File: config.mk
export PLATFORM = ihp-sg13g2
export DESIGN_NAME = loteria_sorteio
export DESIGN_NICKNAME = d
export VERILOG_FILES = /design/src/rtl/loteria_pkg.sv /design/src/rtl/loteria_lfsr16.sv /design/src/rtl/loteria_sorteio.sv
export SDC_FILE = /design/constraint.sdc
export NUM_CORES = 1
export LEC_CHECK = 0
export BUFFER_PORTS_ARGS = -buffer_cell sg13g2_buf_2
export CELL_PAD_IN_SITES_DETAIL_PLACEMENT = 0
export CELL_PAD_IN_SITES_GLOBAL_PLACEMENT = 2
export CORE_MARGIN = 20
export CORE_UTILIZATION = 38
export CTS_CLUSTER_DIAMETER = 40
export CTS_CLUSTER_SIZE = 4
export DETAILED_ROUTE_END_ITERATION = 8
export PLACE_DENSITY = 0.8
export SYNTH_ARGS = -nofsm -noshare
export SYNTH_HDL_FRONTEND = slang
export SYNTH_SLANG_ARGS = --single-unit
File: constraint.sdc
create_clock -name clk -period 1.7 [get_ports clk]
set_input_delay 0.085 -clock clk [delete_from_list [all_inputs] [get_ports clk]]
set_output_delay 0.085 -clock clk [all_outputs]
set_load 0.005 [all_outputs]
File: src/rtl/loteria_pkg.sv
// ---------------------------------------------------------------------------
// loteria_pkg
// Shared definitions for the lottery draw block: BCD digit type, draw FSM
// states, LFSR feedback taps and active-low seven-segment patterns
// (bit order {g,f,e,d,c,b,a}, a lit segment is 0).
// ---------------------------------------------------------------------------
package loteria_pkg;

    typedef logic [3:0] bcd_t;

    typedef enum logic [2:0] {
        IDLE,
        DRAW,
        GAP,
        PUBLISH,
        HOLD
    } draw_state_t;

    // Fibonacci taps 16,14,13,11 expressed as bit positions 15,13,12,10.
    localparam logic [15:0] LFSR_TAPS = 16'hB400;

    localparam logic [6:0] SEG_0    = 7'b1000000;
    localparam logic [6:0] SEG_1    = 7'b1111001;
    localparam logic [6:0] SEG_2    = 7'b0100100;
    localparam logic [6:0] SEG_3    = 7'b0110000;
    localparam logic [6:0] SEG_4    = 7'b0011001;
    localparam logic [6:0] SEG_5    = 7'b0010010;
    localparam logic [6:0] SEG_6    = 7'b0000010;
    localparam logic [6:0] SEG_7    = 7'b1111000;
    localparam logic [6:0] SEG_8    = 7'b0000000;
    localparam logic [6:0] SEG_9    = 7'b0010000;
    localparam logic [6:0] SEG_DASH = 7'b0111111;
    localparam logic [6:0] SEG_P    = 7'b0001100;
    localparam logic [6:0] SEG_S    = 7'b0010010;

    function automatic logic [6:0] seg7(input bcd_t d);
        case (d)
            4'd0:    return SEG_0;
            4'd1:    return SEG_1;
            4'd2:    return SEG_2;
            4'd3:    return SEG_3;
            4'd4:    return SEG_4;
            4'd5:    return SEG_5;
            4'd6:    return SEG_6;
            4'd7:    return SEG_7;
            4'd8:    return SEG_8;
            4'd9:    return SEG_9;
            default: return SEG_DASH;
        endcase
    endfunction

endpackage

File: src/rtl/loteria_lfsr16.sv
// ---------------------------------------------------------------------------
// loteria_lfsr16
// Free-running 16-bit Fibonacci LFSR (taps 16,14,13,11), shifting left with
// the feedback bit entering bit 0. Always enabled.
// Ports:
//   clk    system clock
//   reset  synchronous, active-high; loads seed (all-zero seed -> 16'h0001)
//   seed   reset load value
//   value  current register contents
// ---------------------------------------------------------------------------
module loteria_lfsr16
    import loteria_pkg::*;
(
    input  logic        clk,
    input  logic        reset,
    input  logic [15:0] seed,
    output logic [15:0] value
);

    logic [15:0] lfsr_q;
    logic [15:0] seed_eff;
    logic        feedback;

    // The all-zero state is a lock-up state for an XOR LFSR.
    assign seed_eff = (seed == 16'h0000) ? 16'h0001 : seed;
    assign feedback = ^(lfsr_q & LFSR_TAPS);

    // NOTE: sequential state uses non-blocking assignments so every register
    // samples pre-edge values regardless of statement order.
    always_ff @(posedge clk) begin
        if (reset) begin
            lfsr_q <= seed_eff;
        end else begin
            lfsr_q <= {lfsr_q[14:0], feedback};
        end
    end

    assign value = lfsr_q;

endmodule

File: src/rtl/loteria_sorteio.sv
// ---------------------------------------------------------------------------
// loteria_sorteio
// Draw side of the lottery game. On start, draws five BCD digits by rejection
// sampling the low nibble of a free-running LFSR, reveals them one at a time
// with REVEAL_TICKS cycles between an accepted digit and the next attempt,
// then publishes the full number over a valid/ack handshake.
//
// Build option: define LOTERIA_FIXED_DRAW_EN to draw the digits of FIXED_NUM
// instead of LFSR samples (timing and handshake unchanged).
//
// Ports:
//   clk, reset   system clock, synchronous active-high reset
//   start        begin a new draw (honoured only in IDLE or HOLD)
//   ack          consumer accepted draw_num (honoured only while valid)
//   draw_valid   draw_num complete and stable
//   draw_num     digit0 in [19:16] .. digit4 in [3:0]
//   busy         drawing or waiting between digits
//   LEDR         [4:0] revealed thermometer, [8] busy, [9] draw_valid
//   HEX4..HEX0   digit0..digit4, active-low, dash until revealed
//   HEX5         'S' while busy or valid, otherwise dash
// ---------------------------------------------------------------------------
module loteria_sorteio
    import loteria_pkg::*;
#(
    parameter logic [15:0] LFSR_SEED    = 16'hACE1,
    parameter int          REVEAL_TICKS = 50_000_000,
    parameter logic [19:0] FIXED_NUM    = 20'h50967
) (
    input  logic        clk,
    input  logic        reset,
    input  logic        start,
    input  logic        ack,
    output logic        draw_valid,
    output logic [19:0] draw_num,
    output logic        busy,
    output logic [9:0]  LEDR,
    output logic [6:0]  HEX0,
    output logic [6:0]  HEX1,
    output logic [6:0]  HEX2,
    output logic [6:0]  HEX3,
    output logic [6:0]  HEX4,
    output logic [6:0]  HEX5
);

    draw_state_t state_q, state_d;
    logic [2:0]  idx_q;
    bcd_t        digit_q [5];
    logic [4:0]  mask_q;
    logic [31:0] timer_q;
    logic [19:0] num_q;

    logic [15:0] lfsr_value;
    bcd_t        candidate;
    logic        cand_ok;
    logic        begin_draw;
    logic        accept;
    logic        unused_ok;

    loteria_lfsr16 u_lfsr (
        .clk   (clk),
        .reset (reset),
        .seed  (LFSR_SEED),
        .value (lfsr_value)
    );

`ifdef LOTERIA_FIXED_DRAW_EN
    always_comb begin
        case (idx_q)
            3'd0:    candidate = FIXED_NUM[19:16];
            3'd1:    candidate = FIXED_NUM[15:12];
            3'd2:    candidate = FIXED_NUM[11:8];
            3'd3:    candidate = FIXED_NUM[7:4];
            default: candidate = FIXED_NUM[3:0];
        endcase
    end
    // The LFSR keeps running so the timing matches the random build.
    assign unused_ok = ^lfsr_value;
`else
    assign candidate = lfsr_value[3:0];
    assign unused_ok = ^{lfsr_value[15:4], FIXED_NUM};
`endif

    // Nibbles 10..15 are rejected so the accepted digits stay uniform.
    assign cand_ok = (candidate <= 4'd9);

    // NOTE: every signal written here gets a default first, so no path
    // through the case can leave one unassigned and infer a latch.
    always_comb begin
        state_d    = state_q;
        begin_draw = 1'b0;
        accept     = 1'b0;
        case (state_q)
            IDLE, HOLD: begin
                if (start) begin
                    begin_draw = 1'b1;
                    state_d    = DRAW;
                end
            end
            DRAW: begin
                if (cand_ok) begin
                    accept  = 1'b1;
                    state_d = (idx_q == 3'd4) ? PUBLISH : GAP;
                end
            end
            GAP: begin
                if (timer_q == 32'd0) begin
                    state_d = DRAW;
                end
            end
            PUBLISH: begin
                if (ack) begin
                    state_d = HOLD;
                end
            end
            default: state_d = IDLE;
        endcase
    end

    // NOTE: the five-entry digit array is cleared on reset on purpose: it is
    // a handful of flops, and a defined value keeps draw_num/HEX predictable.
    always_ff @(posedge clk) begin
        if (reset) begin
            state_q <= IDLE;
            idx_q   <= 3'd0;
            mask_q  <= 5'b0;
            timer_q <= 32'd0;
            num_q   <= 20'h0;
            for (int i = 0; i < 5; i++) begin
                digit_q[i] <= 4'd0;
            end
        end else begin
            state_q <= state_d;

            if (begin_draw) begin
                idx_q  <= 3'd0;
                mask_q <= 5'b0;
            end

            if (accept) begin
                digit_q[idx_q] <= candidate;
                mask_q[idx_q]  <= 1'b1;
                if (idx_q != 3'd4) begin
                    idx_q   <= idx_q + 3'd1;
                    timer_q <= 32'(REVEAL_TICKS - 1);
                end else begin
                    // Latch the whole number at once so a partial draw is
                    // never visible on draw_num.
                    num_q <= {digit_q[0], digit_q[1], digit_q[2], digit_q[3], candidate};
                end
            end

            if (state_q == GAP && timer_q != 32'd0) begin
                timer_q <= timer_q - 32'd1;
            end
        end
    end

    assign draw_valid = (state_q == PUBLISH);
    assign busy       = (state_q == DRAW) || (state_q == GAP);
    assign draw_num   = num_q;
    assign LEDR       = {draw_valid, busy, 3'b000, mask_q};

    assign HEX4 = mask_q[0] ? seg7(digit_q[0]) : SEG_DASH;
    assign HEX3 = mask_q[1] ? seg7(digit_q[1]) : SEG_DASH;
    assign HEX2 = mask_q[2] ? seg7(digit_q[2]) : SEG_DASH;
    assign HEX1 = mask_q[3] ? seg7(digit_q[3]) : SEG_DASH;
    assign HEX0 = mask_q[4] ? seg7(digit_q[4]) : SEG_DASH;
    assign HEX5 = (busy || draw_valid) ? SEG_S : SEG_DASH;

endmodule

==> results of run 1 <==
## flip-flops by register name, indices dropped and copies added, names as in the netlist
name	count
digit_q	20
draw_num	20
idx_q	3
mask_q	5
state_q	3
timer_q	32
u_lfsr.value	16
## placed cells by master, fill, tap and decap left out
cell	n
a21o_1	17
a21oi_1	80
a221oi_1	23
a22oi_1	5
and2_1	15
and3_1	6
and4_1	8
buf_1	88
buf_16	16
buf_2	73
buf_8	1
dfrbpq_1	99
dlygate4sd3_1	1
inv_1	46
mux2_1	9
nand2_1	99
nand2b_1	16
nand3_1	27
nand3b_1	6
nand4_1	11
nor2_1	38
nor2b_1	15
nor3_1	28
nor3_2	3
nor4_1	23
nor4_2	4
o21ai_1	61
or2_1	18
or3_1	5
or4_1	6
tiehi	101
tielo	4
xnor2_1	2
xor2_1	2
## how the worst max path moves through the flow
stage	from	endpoint	slack, ns
6_report	timer_q[0]	state_q[0]	0.12
5_1_grt	timer_q[4]	timer_q[28]	0.006
4_1_cts	timer_q[4]	timer_q[28]	0.13
3_5_place_dp	timer_q[4]	timer_q[28]	0.15
3_3_place_gp	u_lfsr.value[1]	draw_num[13]	0.17
2_1_floorplan	timer_q[0]	timer_q[10]	0.32
## cell families (layout without fill, tap and decap cells)
group / after synthesis / in the layout / synth area share (%)
DFF: 99 / 99 / 44.85
buffers and inverters: 117 / 225 / 7.819
and+or+nand+nor: 328 / 328 / 27.74
AOI/OAI and AO/OA: 186 / 186 / 17.41
xor gates and xnor gates: 4 / 4 / 0.5369
other: 2 / 105 / 0.1342
muxes: 9 / 9 / 1.510
## stage by stage
step | utilization (%) | hold slack [ns] | worst slack, ns | std cells | instance area (µm²)
4_1_cts | 47.57 | 0.04936 | 0.1251 | 955 | 13030
6_report | 47.59 | 0.07221 | 0.1243 | 956 | 13030
2_1_floorplan | - | 0.2046 | 0.3155 | 848 | 11560
5_1_grt | 47.59 | 0.05174 | 0.006450 | 956 | 13030
3_5_place_dp | 44.51 | 0.2511 | 0.1461 | 924 | 12190
3_3_place_gp | 44.51 | 0.2492 | 0.1651 | 924 | 12190
## layout make-up
cell class              instances  area (µm²)  area share (%)
clock buffers                  17       749.3           5.750
clock inverters                13       70.76          0.5430
inverters                      33       179.6           1.378
repair buffers                162        1317           10.11
multi-input cells             527        5104           39.16
tie cells                     105       762.0           5.847
flip-flops and latches         99        4850           37.21
## critical path: stages (launching register included)
cell      delay, ns
dfrbpq_1       0.22
or4_1          0.28
or3_1          0.27
buf_1          0.19
buf_1          0.11
nor3_1         0.15
nand4_1        0.15
a21oi_1        0.08
## metal layers
metal | share of wire, % | GRT usage (%) | vias to the layer above
Metal5 | 0 | 0 | -
Metal1 | - | - | 2980
Metal4 | 2.1 | 0 | 0
Metal3 | 45 | 11.15 | 101
Metal2 | 53 | 17.83 | 2532
## what timing repair did
action                     4_1_cts  5_1_grt
setup endpoints to repair        0        7
resized for setup                0        0
hold buffers                     1        0
hold endpoints to repair         1        0
setup buffers                    0        1
## power by group
part	internal (mW)	switching, mW
Clock	1.43	0.726
Sequential	3.34	0.106
Combinational	0.379	0.647
Total	5.15	1.48
==> qor.txt, run 1 <==
layout cell share with drive strength beyond 1 -> 10.15%
Worst-path clk slew -> 0.03 ns
row cnt -> 43
Peak VDD IR -> 4.743 mV
largest net degree at the start of global routing -> 17
H-tree levels -> 4
Metal3 Wirelength -> 10,110 µm
Tcrit/Tclk final -> 92.69%
worst hold-check path type -> input port to register
FF-to-FF setup slack -> 0.12 ns
R2R cell count -> 7
Metal4 wire len -> 483 µm
Post-synth top cells -> dfrbpq_1 (99), nand2_1 (99), a21oi_1 (80)
Die Y-Extent -> 208.7 µm
register area share after synthesis -> 44.85%
CTS tree -> done
worst-case clock buffer depth -> 2
MaxCap Viol Count -> 0
CTS Sinks -> 99
ys flop type -> dfrbpq_1
Hold Crit Depth -> 3
Rel. slew slack -> 84.81%
Mapped Cells -> 745
kind of critical path -> register to register
post-route ant nets -> 0
worst hold start -> start
post-synth top area share -> 44.85%
f_max -> 634.6 MHz
CTS Buf Count -> 17
leakage -> 942.5 nW
post-route setup TNS -> 0 ns
distinct cell type count after synthesis -> 33
Routed WL -> 22,700 µm
WHS Endpoint -> idx_q[2]
pins over their fanout limit -> 1
fillers -> 1,704
Hold Fails Final Rpt -> 0
CP endpoint kind -> register
largest area contributor in the netlist -> dfrbpq_1
Placer Congestion -> 0.4605
critical path required time -> 1.87 ns
GR Overflow Total -> 0
Slew @ Worst Pin -> 0.3808 ns
DR vias -> 5,613
Die ar. -> 43,550 µm²
CP Data Arrival Time -> 1.75 ns
Clk Latency, worst-skew pair -> 0.30 ns
Avg Inst Size Synth -> 14.52 µm²
Root Driver -> buf_8
starting DRC count in detailed routing -> 302
initial antenna violation count -> 0
wire length per cell -> 23.74 µm
# port buffers -> 71
Synth Register Bits -> 99
Detailed Routing Iterations Pass 1 -> 4
Clock Skew -> 0.003773 ns
Area growth syn-to-layout -> 20.52%
worst r2r dst -> state_q[0]
Period minus WS final -> 1.576 ns
Pins Over Slew Limit -> 0
yosys synthesis warning count -> 1
wire length on Metal2 -> 12,110 µm
unrepaired setup endpoints after global routing -> no
setup violators final -> 0
io pins -> 78
via/cell ratio -> 5.871
Setup crit start kind -> register
DRC -> 0
CORE AREA -> 27,380 µm²
Die X -> 208.7 µm
Max FO, Critical Path -> 8
Pwr per Cell Area -> 508.9 nW/µm²
Well-Tap Cells -> 0
number of global-route vias before repair -> 5,720
Initial Utilization -> 39.49%
first-pass GRT wire length -> 36,040 µm
Post-layout nets -> 949
Final Total Pwr -> 6.633 mW
status -> complete, but fails checks
n_diodes -> 0
All-Layer GR Usage -> 7.070%
failing checks -> fanout limit
HPWL Detailed -> 17,690 µm
r2r startpoint -> timer_q[0]
Mapped Area -> 10,810 µm²
top cells by area, synth -> dfrbpq_1 (45%), a21oi_1 (6.7%), nand2_1 (6.6%), o21ai_1 (5.1%), buf_1 (4.9%)
(Power assumes the default switching activity.)
==> run 2: changes to the inputs <==
Settings changed: RECOVER_POWER set to 100.
==> run 2 against run 1 <==
Global-route usage is the same. The run still ends with fanout limit unresolved. Sequential power is essentially flat. Hold slack lost 0.00066 ns. Total power decreased by 0.19%. Wire length shrank 0.39%. Critical endpoint unchanged. Sequential share of layout area increased by 0.37 points.
==> qor.txt, run 2 (synthesized netlist as in run 1, its figures left out) <==
Die X -> 208.7 µm
CTS tree -> done
Most Frequent Cell on Critical Path -> buf_1
Initial Utilization -> 39.49%
Tcrit/Tclk final -> 92.49%
slowest CP cell -> or4_1
initial antenna violation count -> 0
MaxCap Viol Count -> 0
Period minus WS final -> 1.572 ns
status -> complete, but fails checks
n_diodes -> 0
H-tree levels -> 4
largest reg by FF count -> timer_q
unrepaired setup endpoints after global routing -> no
worst hold-check path type -> input port to register
r2r startpoint -> timer_q[0]
row cnt -> 43
layout cell share with drive strength beyond 1 -> 3.033%
Rel. slew slack -> 84.85%
HPWL Detailed -> 17,690 µm
CP endpoint kind -> register
post-cts resize count -> 0
Max FO, Critical Path -> 8
cell family with most CP delay -> simple AND/OR/NAND/NOR gates
CP Data Arrival Time -> 1.75 ns
GR Overflow Total -> 0
Well-Tap Cells -> 0
worst hold start -> start
fillers -> 1,736
WHS Endpoint -> idx_q[2]
starting DRC count in detailed routing -> 288
Final Total Pwr -> 6.620 mW
FF-to-FF setup slack -> 0.13 ns
Hold Crit Depth -> 3
largest net degree at the start of global routing -> 17
Die ar. -> 43,550 µm²
Max Used Layer -> Metal5
CTS Buf Count -> 17
Metal3 Wirelength -> 10,050 µm
Clk Latency, worst-skew pair -> 0.30 ns
CORE AREA -> 27,380 µm²
Largest register FFs -> 32
R2R cell count -> 7
Die Y-Extent -> 208.7 µm
wire length on Metal2 -> 12,250 µm
Placer Congestion -> 0.4605
io pins -> 78
Pins Over Slew Limit -> 0
Setup crit start kind -> register
Hold Fails Final Rpt -> 0
wire length per cell -> 23.65 µm
Routed WL -> 22,610 µm
Buf/Inv on CP -> 2
Clock Skew -> 0.003732 ns
most common cell after layout, fill and taps aside -> buf_1
number of global-route vias before repair -> 5,720
pins over their fanout limit -> 1
first-pass GRT wire length -> 36,040 µm
Root Driver -> buf_8
post-route setup TNS -> 0 ns
critical path required time -> 1.87 ns
Detailed Routing Iterations Pass 1 -> 4
leakage -> 942.7 nW
Pwr per Cell Area -> 513.0 nW/µm²
DRC -> 0
# port buffers -> 71
Area growth syn-to-layout -> 19.33%
Slew @ Worst Pin -> 0.3800 ns
CTS Sinks -> 99
commonest non-fill, non-tap cells in the layout -> buf_1 (155), tiehi (101), nand2_1 (99), dfrbpq_1 (99), a21oi_1 (80)
critical path, cell by cell -> or4_1 -> or3_1 -> buf_1 -> buf_1 -> nor3_1 -> nand4_1 -> a21oi_1
post-route ant nets -> 0
DR vias -> 5,616
Worst-path clk slew -> 0.03 ns
failing checks -> fanout limit
via/cell ratio -> 5.874
worst r2r dst -> state_q[0]
kind of critical path -> register to register
Post-layout nets -> 949
f_max -> 636.0 MHz
critical path's largest stage delay -> 0.28 ns
worst-case clock buffer depth -> 2
All-Layer GR Usage -> 7.070%
setup violators final -> 0
Peak VDD IR -> 4.744 mV
Metal4 wire len -> 289 µm
-- run 2: cell count changes in the layout (fill, tap and decap cells not counted) --
| cell | change |
|---|---|
| nor3_1 | +1 |
| nor3_2 | -1 |
| buf_2 | -67 |
| buf_1 | +67 |
-- run 2: layout make-up --
class / count / area (µm²) / area share (%)
tie cells: 105 / 762.0 / 5.906
clock buffers: 17 / 749.3 / 5.807
repair buffers: 162 / 1196 / 9.266
clock inverters: 13 / 70.76 / 0.5484
multi-input cells: 527 / 5097 / 39.50
flip-flops and latches: 99 / 4850 / 37.58
inverters: 33 / 179.6 / 1.392
-- run 2: report_power, final --
part           internal (mW)  total (mW)  switching, mW
sequential              3.34        3.45          0.106
clock                   1.43        2.16          0.725
combinational          0.365        1.01          0.648
total                   5.14        6.62           1.48
-- run 2: worst max-delay path by stage --
stage | cells past startpoint | slack (ns) | startpoint | end
2_1_floorplan | 7 | 0.32 | timer_q[0] | timer_q[10]
3_3_place_gp | 8 | 0.17 | u_lfsr.value[1] | draw_num[13]
3_5_place_dp | 7 | 0.15 | timer_q[4] | timer_q[28]
4_1_cts | 7 | 0.13 | timer_q[4] | timer_q[28]
5_1_grt | 7 | 0.006 | timer_q[4] | timer_q[28]
6_report | 7 | 0.13 | timer_q[0] | state_q[0]
-- run 2: stage by stage --
stage          hold WS, ns  util (%)  cells  worst slack, ns  area, µm²
2_1_floorplan       0.2046         -    848           0.3155      11560
3_3_place_gp        0.2492     44.51    924           0.1651      12190
3_5_place_dp        0.2511     44.51    924           0.1461      12190
4_1_cts            0.04936     47.57    955           0.1251      13030
5_1_grt            0.05174     47.12    956         0.006450      12900
6_report           0.07155     47.12    956           0.1277      12900
-- run 2: timing repair --
action,in CTS,in global routing
setup buffers,0,1
endpoints found under the hold margin,1,0
setup endpoints to repair,0,7
hold buffers,1,0
-- run 2: metal layers --
layer	track usage (%)	vias up
Metal1	-	2979
Metal2	17.83	2538
Metal3	11.15	97
Metal4	0	2
Metal5	0	-
-- run 2: worst reg2reg max path: cells and delay by family (launching register included) --
family                 cells  stage delay (ns)
flip-flops                 1             0.22
buffers and inverters      2             0.30
AND/OR/NAND/NOR            4             0.85
AO/OA/AOI/OAI              1             0.08
==> run 3: changes to the inputs <==
Settings changed: SYNTH_HIERARCHICAL set to 1.
==> run 3 against run 2 <==
The flow still finishes with violations (fanout limit). Total power is 3.3% higher. Largest cell class unchanged. Count of clock-buffer cells in the layout stayed put. Wire length is 5.5% lower. Sequential share of layout area is 0.16 points lower. Critical endpoint is now timer_q[3]. Critical path type unchanged.
==> qor.txt, run 3 <==
HPWL Detailed -> 17,010 µm
Buf/Inv on CP -> 1
via/cell ratio -> 5.513
Hold Fails Final Rpt -> 0
first-pass GRT wire length -> 33,910 µm
Area growth syn-to-layout -> 21.57%
f_max -> 659.3 MHz
DRC -> 0
Root Driver -> buf_8
post-route setup TNS -> 0 ns
largest reg by FF count -> timer_q
critical path's largest stage delay -> 0.28 ns
unrepaired setup endpoints after global routing -> no
Fin Hold WS -> 0.2160 ns
Die Y-Extent -> 207.5 µm
worst hold start -> ack
All-Layer GR Usage -> 6.778%
DR vias -> 5,320
pins over their fanout limit -> 1
Pwr per Cell Area -> 527.8 nW/µm²
Synth Register Bits -> 99
CP Data Arrival Time -> 1.68 ns
Post-layout nets -> 958
R2R cell count -> 6
Die X -> 207.5 µm
Clk Latency, worst-skew pair -> 0.31 ns
ys flop type -> dfrbpq_1
failing checks -> fanout limit
wire length per cell -> 22.15 µm
largest area contributor in the netlist -> dfrbpq_1
Detailed Routing Iterations Pass 1 -> 4
Worst-path clk slew -> 0.03 ns
distinct cell type count after synthesis -> 38
commonest non-fill, non-tap cells in the layout -> buf_1 (136), tiehi (116), nand2_1 (101)
CORE AREA -> 27,150 µm²
n_diodes -> 0
most common cell in the netlist -> nand2_1
worst hold-check path type -> input port to register
Largest register FFs -> 32
CP endpoint kind -> register
Tcrit/Tclk final -> 89.22%
Post-CTS Setup Bufs -> 0
cell family with most CP delay -> simple AND/OR/NAND/NOR gates
Final Total Pwr -> 6.840 mW
# port buffers -> 71
FF/Latch Area -> 4850 µm²
most common cell after layout, fill and taps aside -> buf_1
setup violators final -> 0
status -> complete, but fails checks
H-tree levels -> 4
largest net degree at the start of global routing -> 17
Initial Utilization -> 39.26%
critical path required time -> 1.87 ns
Well-Tap Cells -> 0
Setup crit start kind -> register
register area share after synthesis -> 45.50%
fillers -> 1,688
Avg Inst Size Synth -> 14.72 µm²
leakage -> 929.2 nW
Post-synth top cells -> nand2_1 (102), dfrbpq_1 (99), a21oi_1 (91)
worst r2r dst -> timer_q[3]
GR Overflow Total -> 0
Peak VDD IR -> 16.81 mV
number of global-route vias before repair -> 5,397
Hold Crit Depth -> 6
Rel. slew slack -> 86.08%
starting DRC count in detailed routing -> 214
Pins Over Slew Limit -> 0
CTS Buf Count -> 17
CTS tree -> done
row cnt -> 43
yosys synthesis warning count -> 4
Routed WL -> 21,370 µm
multi-input logic area -> 4961 µm²
kind of critical path -> register to register
Placer Congestion -> 0.4927
Period minus WS final -> 1.517 ns
critical path, cell by cell -> nor2b_1 -> nand2b_1 -> a21oi_2 -> buf_1 -> nor3_1 -> nor4_2
top cells by area, synth -> dfrbpq_1 (45%), a21oi_1 (7.7%), nand2_1 (6.9%), o21ai_1 (5.5%), mux2_1 (4.6%)
worst-case clock buffer depth -> 2
layout cell share with drive strength beyond 1 -> 4.456%
Clock Skew -> 0.01838 ns
initial antenna violation count -> 0
Max FO, Critical Path -> 8
Slew @ Worst Pin -> 0.3491 ns
slowest CP cell -> a21oi_2
Mapped Cells -> 724
Mapped Area -> 10,660 µm²
r2r startpoint -> state_q[1]
CTS Sinks -> 99
WHS Endpoint -> state_q[2]
post-synth top area share -> 45.50%
FF-to-FF setup slack -> 0.18 ns
post-route ant nets -> 0
fin util -> 47.73%
io pins -> 78
MaxCap Viol Count -> 0
Die ar. -> 43,050 µm²
==> run 3: cell types whose count changed in the layout (fill, tap and decap cells not counted), moves of 10 or more <==
cell	previous run	this run
a221oi_1	23	5
or2_1	18	8
tielo	4	20
nand3_1	27	39
nor4_1	23	10
mux2_1	9	27
tiehi	101	116
a21oi_1	80	91
buf_1	155	136
==> run 3: layout make-up <==
| class | count | share of cell area (%) |
|---|---|---|
| flip-flops and latches | 99 | 37.43 |
| clock buffers | 17 | 5.783 |
| inverters | 37 | 1.554 |
| repair buffers | 149 | 8.793 |
| clock inverters | 13 | 0.5461 |
| tie cells | 136 | 7.617 |
| multi-input cells | 514 | 38.28 |
==> run 3: worst max-delay path by stage <==
stage,from,end,cells after the start
final,state_q[1],timer_q[3],6
after floorplan,timer_q[0],timer_q[1],9
after detailed placement,u_lfsr/value[1],draw_num[7],7
after global routing,u_lfsr/value[1],draw_num[13],7
after global placement,u_lfsr/value[1],timer_q[1],7
after CTS,u_lfsr/value[1],draw_num[7],7
==> run 3: tightest hold or removal path: cells and delay by family <==
family	cells	cell delay, ns
buf+inv	1	0.06
compound gates	3	0.20
simple gates	2	0.14
==> run 3: kinds of logic (layout without fill, tap and decap cells) <==
kind of cell,count (synthesis),in the layout,synth area share (%)
AOI/OAI and AO/OA,177,177,15.83
other,3,136,0.2043
buffers and inverters,108,216,7.694
xor gates and xnor gates,6,6,0.8170
muxes,28,28,4.783
and+or+nand+nor,303,303,25.17
DFF,99,99,45.50
==> run 3: power breakdown <==
| part | switching (mW) | internal, mW |
|---|---|---|
| clock | 0.729 | 1.43 |
| combinational | 0.675 | 0.449 |
| sequential | 0.144 | 3.41 |
| total | 1.55 | 5.29 |
==> run 3: repair_timing <==
item	CTS	global route
setup endpoints to repair	0	5
endpoints found under the hold margin	3	0
resized for setup	0	1
hold buffers	2	0
==> run 3: per-stage QoR <==
| stage | area, µm² | setup slack [ns] | instances |
|---|---|---|---|
| after global placement | 12230 | 0.1881 | 933 |
| after global routing | 12960 | 0.01274 | 965 |
| after CTS | 13090 | 0.1530 | 965 |
| after floorplan | 11620 | 0.3019 | 857 |
| after detailed placement | 12230 | 0.1696 | 933 |
| final | 12960 | 0.1833 | 965 |
==> run 3: routing by layer <==
metal	vias up	global-route usage, %	wire length, µm
Metal1	2863	-	-
Metal2	2371	16.87	11540
Metal3	86	10.83	9434
Metal4	0	0.07289	396
Metal5	-	0	0
